### config.mk
export PLATFORM = asap7
export DESIGN_NAME = seq_alu
export DESIGN_NICKNAME = d
export VERILOG_FILES = /design/src/rtl/seq_alu.sv
export SDC_FILE = /design/constraint.sdc
export NUM_CORES = 1
export LEC_CHECK = 0
export BUFFER_PORTS_ARGS = -buffer_cell BUFx2_ASAP7_75t_R
export CORE_ASPECT_RATIO = 0.7
export CORE_UTILIZATION = 50
export CORNER = BC
export CTS_CLUSTER_DIAMETER = 15
export DETAILED_ROUTE_END_ITERATION = 8
export MAX_ROUTING_LAYER = M5
export PLACE_DENSITY = 0.72
export SYNTH_ARGS = -nofsm -noshare
export SYNTH_HDL_FRONTEND = slang
export SYNTH_SLANG_ARGS = --single-unit
### constraint.sdc
# times in ps, capacitances in fF
create_clock -name Clk -period 570 [get_ports Clk]
set_clock_uncertainty 20 [all_clocks]
set_input_delay 114 -clock Clk [delete_from_list [all_inputs] [get_ports Clk]]
set_output_delay 114 -clock Clk [all_outputs]
set_load 5 [all_outputs]
### src/rtl/seq_alu.sv
// seq_alu: registered WIDTH-bit ALU with valid/ready handshakes, status flags
// and an iterative shift-add multiplier. One operation in flight at a time.
module seq_alu #(
    parameter int unsigned WIDTH = 32
) (
    input  logic             Clk,
    input  logic             Rst_n,
    input  logic [WIDTH-1:0] A,
    input  logic [WIDTH-1:0] B,
    input  logic [2:0]       Opcode,
    input  logic             In_valid,
    output logic             In_ready,
    output logic [WIDTH-1:0] Y,
    output logic             Out_valid,
    input  logic             Out_ready,
    output logic             Zero,
    output logic             Neg,
    output logic             Carry,
    output logic             Ovf
);

    localparam int unsigned SHW = $clog2(WIDTH);

    localparam logic [2:0] OP_ADD = 3'd0;
    localparam logic [2:0] OP_SUB = 3'd1;
    localparam logic [2:0] OP_AND = 3'd2;
    localparam logic [2:0] OP_OR  = 3'd3;
    localparam logic [2:0] OP_XOR = 3'd4;
    localparam logic [2:0] OP_SLT = 3'd5;
    localparam logic [2:0] OP_SHL = 3'd6;
    localparam logic [2:0] OP_MUL = 3'd7;

    typedef enum logic [1:0] {
        IDLE = 2'd0,
        EXEC = 2'd1,
        DONE = 2'd2
    } state_t;

    state_t state;
    state_t next_state;

    logic [WIDTH-1:0]   mcand;
    logic [2*WIDTH-1:0] acc;
    logic [SHW-1:0]     cnt;

    logic               accept;
    logic               mul_last;
    logic [WIDTH:0]     add_w;
    logic [WIDTH:0]     sub_w;
    logic [WIDTH-1:0]   alu_y;
    logic               alu_c;
    logic               alu_v;
    logic [WIDTH:0]     mul_sum;
    logic [2*WIDTH-1:0] acc_next;

    assign accept   = In_valid && (state == IDLE);
    assign mul_last = (state == EXEC) && (cnt == SHW'(WIDTH - 1));

    // State register
    always_ff @(posedge Clk or negedge Rst_n) begin
        if (!Rst_n) begin
            state <= IDLE;
        end else begin
            state <= next_state;
        end
    end

    // Next-state: accept in IDLE, step multiplier in EXEC, hold in DONE until consumed
    always_comb begin
        next_state = state;
        case (state)
            IDLE: begin
                if (In_valid) begin
                    next_state = (Opcode == OP_MUL) ? EXEC : DONE;
                end
            end
            EXEC: begin
                if (mul_last) begin
                    next_state = DONE;
                end
            end
            DONE: begin
                if (Out_ready) begin
                    next_state = IDLE;
                end
            end
            default: next_state = IDLE;
        endcase
    end

    // Single-cycle result and flags for the non-multiply opcodes
    always_comb begin
        add_w = {1'b0, A} + {1'b0, B};
        sub_w = {1'b0, A} - {1'b0, B};
        alu_y = '0;
        alu_c = 1'b0;
        alu_v = 1'b0;
        case (Opcode)
            OP_ADD: begin
                alu_y = add_w[WIDTH-1:0];
                alu_c = add_w[WIDTH];
                alu_v = (A[WIDTH-1] == B[WIDTH-1]) && (add_w[WIDTH-1] != A[WIDTH-1]);
            end
            OP_SUB: begin
                alu_y = sub_w[WIDTH-1:0];
                alu_c = sub_w[WIDTH];
                alu_v = (A[WIDTH-1] != B[WIDTH-1]) && (sub_w[WIDTH-1] != A[WIDTH-1]);
            end
            OP_AND: alu_y = A & B;
            OP_OR:  alu_y = A | B;
            OP_XOR: alu_y = A ^ B;
            OP_SLT: alu_y = {{(WIDTH-1){1'b0}}, ($signed(A) < $signed(B))};
            OP_SHL: alu_y = A << B[SHW-1:0];
            default: alu_y = '0;
        endcase
    end

    // One shift-add step: conditionally add multiplicand to the high half, shift right
    always_comb begin
        mul_sum  = {1'b0, acc[2*WIDTH-1:WIDTH]} + {1'b0, mcand & {WIDTH{acc[0]}}};
        acc_next = {mul_sum, acc[WIDTH-1:1]};
    end

    // Datapath: register simple results on accept, run the multiplier in EXEC
    always_ff @(posedge Clk or negedge Rst_n) begin
        if (!Rst_n) begin
            mcand <= '0;
            acc   <= '0;
            cnt   <= '0;
            Y     <= '0;
            Zero  <= 1'b0;
            Neg   <= 1'b0;
            Carry <= 1'b0;
            Ovf   <= 1'b0;
        end else if (accept) begin
            if (Opcode == OP_MUL) begin
                mcand <= A;
                acc   <= {{WIDTH{1'b0}}, B};
                cnt   <= '0;
            end else begin
                Y     <= alu_y;
                Zero  <= (alu_y == '0);
                Neg   <= alu_y[WIDTH-1];
                Carry <= alu_c;
                Ovf   <= alu_v;
            end
        end else if (state == EXEC) begin
            acc <= acc_next;
            cnt <= cnt + SHW'(1);
            if (mul_last) begin
                Y     <= acc_next[WIDTH-1:0];
                Zero  <= (acc_next[WIDTH-1:0] == '0);
                Neg   <= acc_next[WIDTH-1];
                Carry <= |acc_next[2*WIDTH-1:WIDTH];
                Ovf   <= 1'b0;
            end
        end
    end

    // Handshake outputs registered from the next state; both low while in reset
    always_ff @(posedge Clk or negedge Rst_n) begin
        if (!Rst_n) begin
            In_ready  <= 1'b0;
            Out_valid <= 1'b0;
        end else begin
            In_ready  <= (next_state == IDLE);
            Out_valid <= (next_state == DONE);
        end
    end

endmodule

-- Word level (Yosys, flattened, before mapping)
Index checks and enable logic that the tools add are counted.
- RAM bits: 0
- input port bits: 71
- output and inout port bits: 38
- flip-flop bits (word level): 141
- bits in read-only memories: 0
- latch bits: 0
- word-level logic and storage cells: 87
- memories kept: 0
- div/mod/pow operators: 0
- $lt $le $gt $ge: 1
- reductions and logical operators: 15
- bitwise logic cells: 4
- $mul: 0
- $add $sub $neg: 4
- mux-type cells: 34
- shifts and indexed selects: 1
- equality and inequality tests: 17
- operators by type and width (kind ; number):
    case mux 32 bit (7 select lines) ; 1
    2-to-1 mux 64 bit ; 3
    2-to-1 mux 32 bit ; 4
    adder 32 x 32 -> 33 bit ; 2
    bitwise AND 32 bit ; 2
    logical NOT 32 bit ; 2
    subtractor 32 x 32 -> 33 bit ; 1
    less-than comparator 32 bit ; 1
    OR 32 bit ; 1
    OR reduction 32 bit ; 1
    left shift 32 x 5 -> 32 bit ; 1
    XOR 32 bit ; 1
    2-to-1 mux 1 bit ; 16
    2-to-1 mux 5 bit ; 3
    == test 3 bit, second input constant ; 4
    2-to-1 mux 2 bit ; 4
    == test 3 x 2 -> 1 bit, second input constant ; 2
    case mux 2 bit (3 select lines) ; 1
    adder 5 x 1 -> 5 bit, second input constant ; 1
    == test 5 bit, second input constant ; 1
    == test 2 bit, second input constant ; 2
    logical AND 1 bit ; 4
    logical NOT 2 bit ; 2
    case mux 1 bit (2 select lines) ; 2
    10 further kinds ; 14

-- Depth between registers and ports, before layout
Gate-level depths: netlist of the first run.
- word-level depth: 6
- mapped depth: 24
- gate-level depth less buffers: 21

-- Worst setup path after synthesis of the first run
No wires, ideal clock.
- kind: input to register
- from: input B[0]
- to: register Zero
- data required time: 534.9 ps
- path buffers: 3
- stages: 24
- path slack: -44.5 ps
- setup time: 15.1 ps
- data arrival time: 579.4 ps
- path through: BUFx3 INVx1 BUFx2 OA21x2 OA31x2 OA211x2 BUFx3 AO21x1 AO211x2 AO222x2 NAND2x1 MAJx2 MAJx2 FAx1 NOR2x1 AO32x1 AOI211x1 AND3x1 AND5x2 AND5x2 AND5x2 NAND3x1 OR5x1 NAND2x1
- longest elaborated chain between the ends: 5
- elaborated cells on any way between the ends: 11
- those cells by class: add/sub (2); order compare (1); shift (1); mux (3); bitwise (3); reduce/logical (1)
- RTL lines (item ; RTL line ; text):
    from (decl) ; 9 ; input logic [WIDTH-1:0] B,
    subtractor 32 x 32 -> 33 bit (tied with other cells) ; 94 ; sub_w = {1'b0, A} - {1'b0, B};
    case mux 32 bit (7 select lines) * ; 98 ; case (Opcode)
    logical NOT 32 bit * ; 142 ; Zero <= (alu_y == '0);
    2-to-1 mux 1 bit * ; 136 ; if (Opcode == OP_MUL) begin
    2-to-1 mux 1 bit * ; 135 ; end else if (accept) begin
    to (signal assigned) ; 142 ;
    to (signal assigned) ; 152 ; Zero <= (acc_next[WIDTH-1:0] == '0);
    to (decl) ; 16 ; output logic Zero,
Every way passes the cells marked *; elsewhere a longest branch is shown, timed or not. The select of a mux whose other input is x is not followed.
A chain may end at the register's enable or synchronous reset.

-- Worst setup path in the final report of the first run
- from: input B[1]
- to: register Zero
Same word-level chain as after synthesis.

==> results of run 1 <==
[worst max path at each step]
stage / endpoint / slack [ps] / start / depth (start not counted)
2_1_floorplan: Zero / -3 / A[4] / 23
3_3_place_gp: Zero / -7 / B[1] / 22
3_5_place_dp: Zero / -11 / B[1] / 22
4_1_cts: Zero / 57 / B[1] / 22
5_1_grt: Zero / 40 / B[1] / 22
6_report: Zero / 42 / B[1] / 22
[worst max-delay path: stages]
cell and delay, ps:
BUFx2 12, INVx1 13, OA31x2 27, OA31x2 25
OA211x2 23, AO21x1 18, AO211x2 25, AO222x2 22
NAND2x2 8, MAJx2 21, MAJx2 22, FAx1 20
NOR2x1 10, AO32x1 25, AOI211x1 23, AND3x1 24
AND5x2 24, AND5x2 23, AND5x2 24, NAND3x1 7
OR5x1 29, NAND2x1 11
[cells in the final DEF, fill, tap and decap left out, types with 7 or more instances in the layout]
master	instances
BUFx16f	16
NOR3x1	7
INVx1	176
DFFASRHQNx1	139
AND5x1	16
AOI221x1	15
OA22x2	31
AOI21x1	79
NOR2x1	89
AND2x2	118
AO222x2	8
NAND2x1	121
OR4x1	36
BUFx6f	8
AOI211x1	22
TIEHIx1	139
OR3x1	119
OA21x2	87
AOI22x1	20
XOR2x2	39
OAI22x1	26
NAND3x1	8
AND3x1	87
AO32x1	23
OAI21x1	85
XNOR2x2	82
BUFx2	108
AND4x1	31
OA211x2	132
OR5x1	18
AO221x1	23
OA31x2	20
MAJx2	102
BUFx3	123
AO22x1	11
AO21x1	179
OR2x2	92
AO211x2	8
[cells by family after synthesis]
kind of cell	count (synthesis)
compound gates	783
xor+xnor	122
fa+ha+maj	106
buf+inv	387
flops	139
other cells	1
simple gates	748
[routing by layer]
metal / track usage [%] / wire (microns) / up-vias / part of all wire (%)
M7: - / 0 / - / 0
M6: - / 0 / 0 / 0
M5: 2.57 / 202 / 0 / 2.2
M4: 13.3 / 2330 / 260 / 26
M3: 26.7 / 3560 / 2916 / 39
M2: 39.2 / 2950 / 13400 / 33
M1: - / - / 8502 / -
[flip-flops by register name, indices dropped and copies added, names as in the netlist]
name       flops
In_ready       1
Out_valid      1
Ovf            1
mcand         32
Y             32
cnt            5
Carry          1
state          1
Zero           1
acc           64
[Yosys cell counts (all sizes together) (5+ instances only)]
cell,n,area (sq um)
AO21,179,15.7
AOI211,22,3.85
AO22,11,1.44
NOR2,89,7.79
BUF,209,16.3
NAND2,122,10.7
AND5,19,2.74
AOI22,20,2.92
OR5,18,2.10
OR4,36,3.67
AO211,8,1.87
OA21,87,8.88
OR2,92,8.05
AND3,87,7.61
NAND3,8,1.28
OAI22,26,3.79
AO32,23,2.68
XOR2,40,6.43
OA22,31,4.52
OAI21,85,9.91
INV,178,7.80
AND4,31,3.16
AOI21,79,9.21
OA33,5,0.729
OR3,120,10.5
OA211,132,15.4
AO222,8,1.40
AND2,119,10.5
NOR3,7,1.12
MAJ,102,13.4
AO31,6,1.40
OA31,20,4.37
XNOR2,82,13.2
AO221,23,3.35
DFFASRHQN,139,52.7
AOI221,15,3.06
[area by class of cell]
cell class / count / area [sq um]
well taps: 181 / 5.28
multi-input cells: 1759 / 198
repair buffers: 238 / 19.7
tie cells: 139 / 6.08
clock buffers: 20 / 5.79
inverters: 178 / 7.81
fillers: 2821 / 246
clock inverters: 12 / 2.08
flip-flops and latches: 139 / 52.7
[metrics by stage]
step / worst slack, ps / cells
final: 42.4 / 2666
after global routing: 40.4 / 2666
after detailed placement: -11.0 / 2634
after global placement: -6.86 / 2634
after floorplan: -3.07 / 2424
after CTS: 56.9 / 2666
[where the power goes]
group	total, mW	switching [mW]	internal [mW]
sequential	0.865	0.291	0.574
clock	0.510	0.201	0.310
combinational	1.93	0.972	0.959
total	3.31	1.46	1.84
==> impl_metrics.tcl, run 1 <==
set metrics [dict create \
    rsz_0062_raised_after_global_routing "false" \
    area_growth_syn_to_layout_pct 8.26 \
    routed_wire_length_per_instance_microns 3.39 \
    part_of_the_cycle_the_worst_path_needs_pct 92.6 \
    timing.final.hold_violations 0 \
    fmax_mhz 1900 \
    drt-pass1-iter-count 4 \
    floorplan.core_area_sq_um 544 \
    slew-limit-headroom_pct 36.2 \
    worstSkewPairLatency_ps 70 \
    count_of_final_max_slew_check_failures 0 \
    layout.cell_area.non_filler_sq_um 298 \
    syn_area_sq_um 275 \
    fin_util_pct 54.7 \
    min_path_cells 1 \
    post-layout-total-power_mw 3.31 \
    worst_hold_startpoint "Y[1]" \
    tritoncts "built" \
    total_of_cells_resized_after_clock_tree_synthesis 0 \
    clock_sink_count 139 \
    dr.first_iter.drc_count 921 \
    route.detailed.drc 0 \
    numCtsBuffers 17 \
    timing.reg2reg.setup_slack_ps 90 \
    critical_path.reg2reg.endpoint "Carry" \
    die_y_microns 21.6 \
    ir_drop_v 0.00475 \
    ys_async_sr_fraction_pct 100 \
    gp_congestion 0.796 \
    postPlaceCellArea_sq_um 290 \
    synth_xor_xnor_area_share_pct 7.13 \
    layout-drive-gt1-share_pct 40.7 \
    die_area_sq_um 649 \
    setup_crit_path_kind "in -> reg" \
    crit_path_start_kind "input port" \
    maximum_number_of_pins_on_one_net_before_global_route_repair 87 \
    worstSetupEndpointType "flop" \
    regToRegStartpoint "acc[0]" \
    grt_pass1_vias 20900 \
    pin_count 109 \
    clk_pin_slew_worst_paths_ps 11 \
    wirelength_microns 9040 \
    synth_sequential_area_ratio_pct 19.2 \
    postSynthAreaPerCell_sq_um 0.120 \
    synth_comb_area_leader "compound AO/OA/AOI/OAI gates" \
    die_x_microns 30.0 \
    place.port_buffers 108 \
    nNetsFinal 2547 \
    fin_tns_setup_ps 0 \
    grt_util_all_layers_pct 21.4 \
    routed-via-count 25100 \
    leakagePower_nw 181 \
    yosys.area_share.adder_pct 5.17 \
    timing.critical_path.fanout_max 4 \
    holdBufCountCts 0 \
    ys_seq_elements 139 \
    ctsRootBufferMaster "BUFx8" \
    outcome "finished, final reports clean" \
    worst_slew_pin_slew_ps 204 \
    cts_max_path_buffers 2 \
    number_of_antenna_violating_nets_in_the_routed_design 0 \
    drv.max_cap_violation_count 0 \
    timing.critical_path.arrival_ps 556 \
    yosys.area_share.simple_pct 25.2 \
    setup-violations-final 0 \
    finalWorstPathRequiredPeriod_ps 528 \
    cp.required_ps 598 \
    post_synth_inst_count 2286 \
    overflow 0 \
    synth-compound-area-share_pct 34.6 \
    hp-class "reg -> reg" \
    worstHoldEndpoint "Y[1]" \
    rr_worst_depth 13 \
    post_synth_num_cell_types 50 \
    holdWs_ps 18.7 \
    grt_pass1_wl_microns 12900 \
    antenna-diode-count 0 \
    cts.htree.levels 4 \
    powerDensity_mw_per_mm2 11100 \
    start_util_pct 50.5 \
    routed_via_density 9.42 \
    count_of_synthesis_stage_warnings_from_yosys 1 \
    dp_hpwl_microns 7180 \
    postCtsSetupRepairBufs 0 \
    commonest_register_cell_after_synthesis "DFFASRHQNx1" \
    placementRows 72 \
]
Note: power is estimated with default switching activity, not from simulation.
==> run 2, diff against run 1 <==
PLACE_DENSITY = unset   (was 0.72)
PLACE_DENSITY_LB_ADDON = 0.25   (was unset)
SKIP_LAST_GASP = 1   (was unset)
==> run 2 against run 1 <==
Against the previous run: count of clock-buffer cells in the layout shrank 1; global-route usage is 0.39 points lower; sequential power about the same; critical path depth stayed put; worst hold slack better by 0.11 ps; critical endpoint unchanged; largest power group unchanged; worst setup slack better by 2.5 ps; clock power increased by 0.8%.
==> impl_metrics.tcl, run 2 (synthesis results as in run 1) <==
set metrics [dict create \
    worstSkewPairLatency_ps 69 \
    dp_hpwl_microns 7040 \
    postCtsSetupRepairBufs 0 \
    finalWorstPathRequiredPeriod_ps 525 \
    clk_pin_slew_worst_paths_ps 10 \
    antenna-diode-count 0 \
    most-common-layout-cells "AO21x1, INVx1, DFFASRHQNx1, TIEHIx1, BUFx3" \
    routed-via-count 24700 \
    grt_pass1_wl_microns 12700 \
    fin_util_pct 55.0 \
    route.detailed.drc 0 \
    timing.critical_path.fanout_max 3 \
    setup-violations-final 0 \
    routed_via_density 9.19 \
    crit_path_start_kind "input port" \
    ir_drop_v 0.00401 \
    die_area_sq_um 649 \
    clock_sink_count 139 \
    nNetsFinal 2565 \
    number_of_antenna_violating_nets_in_the_routed_design 0 \
    layout-drive-gt1-share_pct 41.1 \
    floorplan.core_area_sq_um 544 \
    most_common_cell_after_layout_fill_and_taps_aside "AO21x1" \
    post-layout-total-power_mw 3.30 \
    ctsRootBufferMaster "BUFx8" \
    cp.required_ps 598 \
    worstSetupEndpointType "flop" \
    rsz_0062_raised_after_global_routing "false" \
    drv.max_cap_violation_count 0 \
    fmax_mhz 1900 \
    worst_slew_pin_slew_ps 195 \
    place.port_buffers 108 \
    dr.first_iter.drc_count 804 \
    cts.htree.levels 4 \
    powerDensity_mw_per_mm2 11000 \
    tritoncts "built" \
    pin_count 109 \
    setup_crit_path_kind "in -> reg" \
    maximum_number_of_pins_on_one_net_before_global_route_repair 88 \
    cts_max_path_buffers 2 \
    start_util_pct 50.5 \
    worst-path-buf-inv 2 \
    timing.final.hold_violations 0 \
    critical_path.cell_chain "BUFx2, INVx1, OA31x2, OA31x2, OA211x2, AO21x1, AO211x2, AO222x2, NAND2x2, MAJx2, MAJx2, FAx1, NOR2x1, AO32x1, AOI211x1, AND3x1, AND5x2, AND5x2, AND5x2, NAND3x1, OR5x1, NAND2x1" \
    gp_congestion 0.792 \
    largest_registers "acc x64, Y x32, mcand x32" \
    timing.critical_path.max_delay_family "compound AO/OA/AOI/OAI gates" \
    largest_register_ff_count 64 \
    slowest_cell_on_crit_path "OR5x1" \
    regMostFlops "acc" \
    die_x_microns 30.0 \
    total_of_cells_resized_after_clock_tree_synthesis 0 \
    cpMostUsedCell "AND5x2" \
    outcome "finished, final reports clean" \
    wirelength_microns 8880 \
    part_of_the_cycle_the_worst_path_needs_pct 92.1 \
    count_of_final_max_slew_check_failures 0 \
    area_growth_syn_to_layout_pct 8.84 \
    timing.critical_path.arrival_ps 553 \
    grt_util_all_layers_pct 21.0 \
    cpPeakStageDelay_ps 28 \
    grt_pass1_vias 20800 \
    routed_wire_length_per_instance_microns 3.31 \
    drt-pass1-iter-count 4 \
    overflow 0 \
    hp-class "reg -> reg" \
    placementRows 72 \
    leakagePower_nw 183 \
    numCtsBuffers 17 \
    slew-limit-headroom_pct 39.0 \
    die_y_microns 21.6 \
    holdBufCountCts 0 \
]
## run 2: final cells by class
| type | instances | area (sq um) |
|---|---|---|
| Clock inverter | 12 | 1.88 |
| Multi-Input combinational cell | 1759 | 198 |
| Sequential cell | 139 | 52.7 |
| Tap cell | 181 | 5.28 |
| Clock buffer | 19 | 5.77 |
| Timing Repair Buffer | 256 | 21.5 |
| Inverter | 178 | 7.81 |
| Tie cell | 139 | 6.08 |
| Fill cell | 2945 | 245 |
## run 2: final timing paths
path	startpoint	endpoint	slack, ps	depth (start not counted)
setup / recovery	B[1]	Zero	45	22
hold / removal	Y[1]	Y[1]	19	1
setup reg to reg	acc[0]	Carry	95	14
hold reg to reg	Y[1]	Y[1]	19	1
max in group asynchronous	Rst_n	mcand[4]	382	2
min in group asynchronous	Rst_n	mcand[10]	40	1
## run 2: report_power, final
part	switching [mW]	total, mW	internal, mW
Clock	0.203	0.514	0.310
Combinational	0.965	1.92	0.958
Sequential	0.288	0.863	0.574
## run 2: per-layer routing
layer | track usage [%] | up-vias | wire (microns)
M1 | - | 8537 | -
M2 | 40.2 | 13300 | 3150
M3 | 26.4 | 2604 | 3510
M4 | 11.3 | 187 | 2070
M5 | 2.06 | 0 | 155
M6 | - | 0 | 0
M7 | - | - | 0
## run 2: through the flow
stage | instance area, sq um | setup TNS [ps] | cells | worst slack, ps | hold WS (ps)
6_report | 299 | 0 | 2683 | 44.9 | 18.8
3_5_place_dp | 291 | -10.4 | 2652 | -10.4 | 19.1
3_3_place_gp | 291 | -9.17 | 2652 | -9.17 | 18.1
4_1_cts | 299 | 0 | 2683 | 59.4 | 18.9
2_1_floorplan | 281 | -3.07 | 2424 | -3.07 | 16.9
5_1_grt | 299 | 0 | 2683 | 38.5 | 20.7
==> run 3, diff against run 2 <==
PLACE_DENSITY = 0.82   (was unset)
PLACE_DENSITY_LB_ADDON = unset   (was 0.25)
==> run 3 against run 2 <==
Against the previous run: sequential share of layout area increased by 0.071 points; count of clock-buffer cells in the layout increased by 2; critical path depth unchanged; worst hold slack got worse by 0.53 ps; maximum frequency decreased by 0.97%; highest routed layer unchanged; power increased by 0.58%; clock power increased by 2%; via count increased by 3.2%; global-route usage decreased by 0.14 points; cell area decreased by 0.40%.
==> impl_metrics.tcl, run 3 (synthesis results as in run 1) <==
set metrics [dict create \
    outcome "finished, final reports clean" \
    cpPeakStageDelay_ps 27 \
    fmax_mhz 1890 \
    cts.htree.levels 4 \
    nNetsFinal 2550 \
    most-common-layout-cells "AO21x1, INVx1, DFFASRHQNx1, TIEHIx1, OA211x2" \
    total_of_cells_resized_after_clock_tree_synthesis 0 \
    timing.critical_path.arrival_ps 557 \
    share_seq_of_total_power_pct 26.0 \
    holdWs_ps 18.3 \
    rsz_0062_raised_after_global_routing "false" \
    regMostFlops "acc" \
    worstSetupEndpointType "flop" \
    ctsRootBufferMaster "BUFx8" \
    setup-violations-final 0 \
    floorplan.core_area_sq_um 544 \
    gp_congestion 0.889 \
    worstSkewPairLatency_ps 68 \
    maximum_number_of_pins_on_one_net_before_global_route_repair 87 \
    placementRows 72 \
    antenna-diode-count 0 \
    finalWorstPathRequiredPeriod_ps 530 \
    ir_drop_v 0.00435 \
    largest_registers "acc x64, Y x32, mcand x32" \
    fin_util_pct 54.8 \
    clock_sink_count 139 \
    grt_pass1_vias 21000 \
    grt_pass1_wl_microns 12700 \
    layout-drive-gt1-share_pct 40.8 \
    pin_count 109 \
    cp.required_ps 596 \
    die_area_sq_um 649 \
    pwr-share-clk_pct 15.8 \
    hp-class "reg -> reg" \
    power.internal_mw 1.86 \
    route.detailed.drc 0 \
    count_of_final_max_slew_check_failures 0 \
    postPlaceCellArea_sq_um 290 \
    net_switching_power_figure_mw 1.46 \
    place.port_buffers 108 \
    number_of_antenna_violating_nets_in_the_routed_design 0 \
    crit_path_start_kind "input port" \
    pwr-share-comb_pct 58.2 \
    worst-path-buf-inv 1 \
    overflow 0 \
    grt_util_all_layers_pct 20.9 \
    cpMostUsedCell "AND5x2" \
    leakagePower_nw 182 \
    layout.cell_area.non_filler_sq_um 298 \
    part_of_the_cycle_the_worst_path_needs_pct 93.0 \
    routed_via_density 9.54 \
    start_util_pct 50.5 \
    routed_wire_length_per_instance_microns 3.33 \
    timing.critical_path.fanout_max 3 \
    dr.first_iter.drc_count 889 \
    wirelength_microns 8880 \
    timing.final.hold_violations 0 \
    setup_crit_path_kind "in -> reg" \
    worst_slew_pin_slew_ps 262 \
    drt-pass1-iter-count 5 \
    powerDensity_mw_per_mm2 11100 \
    slowest_cell_on_crit_path "OR5x1" \
    routed-via-count 25500 \
    area_growth_syn_to_layout_pct 8.40 \
    switching_share_of_power_pct 44.1 \
    placedCellCount 2637 \
    largest_register_ff_count 64 \
    timing.critical_path.max_delay_family "compound AO/OA/AOI/OAI gates" \
    final_cells 2669 \
    drv.max_cap_violation_count 0 \
    postCtsSetupRepairBufs 0 \
    cts_max_path_buffers 2 \
    critical_path.cell_chain "BUFx2, XOR2x2, AOI211x1, OA31x2, OA211x2, AO21x1, AO211x2, AO222x2, NAND2x2, MAJx2, MAJx2, FAx1, NOR2x1, AO32x1, AOI211x1, AND3x1, AND5x2, AND5x2, AND5x2, NAND3x1, OR5x1, NAND2x1" \
    dp_hpwl_microns 7010 \
    clk_pin_slew_worst_paths_ps 12 \
    tritoncts "built" \
    numCtsBuffers 17 \
    holdBufCountCts 0 \
    die_y_microns 21.6 \
    die_x_microns 30.0 \
    most_common_cell_after_layout_fill_and_taps_aside "AO21x1" \
    slew-limit-headroom_pct 18.1 \
]
run 3: changes by cell type in the layout (fill, tap and decap cells not counted):
cell,previous run,this run
INVx4,0,1
CKINVDCx5p33,1,2
CKINVDCx6p67,2,1
BUFx6f,12,10
INVx5,7,6
INVx3,2,1
BUFx3,137,124
BUFx8,1,3
run 3: power by group through the flow:
stage               registers [mW]  clock network [mW]  logic, mW
global placement             0.855                   0       1.86
global route                 0.876               0.535       1.98
CTS                          0.857               0.524       1.90
finish                       0.863               0.525       1.93
detailed placement           0.863                   0       1.89
floorplan                    0.690                   0       1.83
run 3: worst paths after layout:
check / startpoint / endpoint / slack (ps) / cells after the start
max reg2reg: acc[0] / Carry / 125 / 14
min in group asynchronous: Rst_n / acc[11] / 34 / 1
max: B[3] / Zero / 40 / 22
min reg2reg: Y[1] / Y[1] / 18 / 1
min: Y[1] / Y[1] / 18 / 1
max in group asynchronous: Rst_n / acc[23] / 352 / 2
run 3: layout make-up:
type                    instances  area [sq um]
clock inverters                11          1.76
repair buffers                241          20.1
inverters                     178          7.81
fillers                      2643           246
clock buffers                  21          6.12
multi-input cells            1759           198
well taps                     181          5.28
flip-flops and latches        139          52.7
tie cells                     139          6.08
run 3: stage by stage:
| stage | TNS [ps] | setup slack (ps) | total power [mW] |
|---|---|---|---|
| CTS | 0 | 52.2 | 3.28 |
| floorplan | -3.07 | -3.07 | 2.52 |
| global placement | -6.57 | -6.57 | 2.72 |
| finish | 0 | 39.8 | 3.32 |
| detailed placement | -9.67 | -9.67 | 2.75 |
| global route | 0 | 37.7 | 3.39 |
run 3: per-layer routing:
metal	part of all wire (%)	global-route usage (%)	wire, microns
M7	0	-	0
M3	40	26.6	3540
M4	28	13.1	2480
M2	30	37.6	2660
M6	0	-	0
M5	2.3	2.27	205
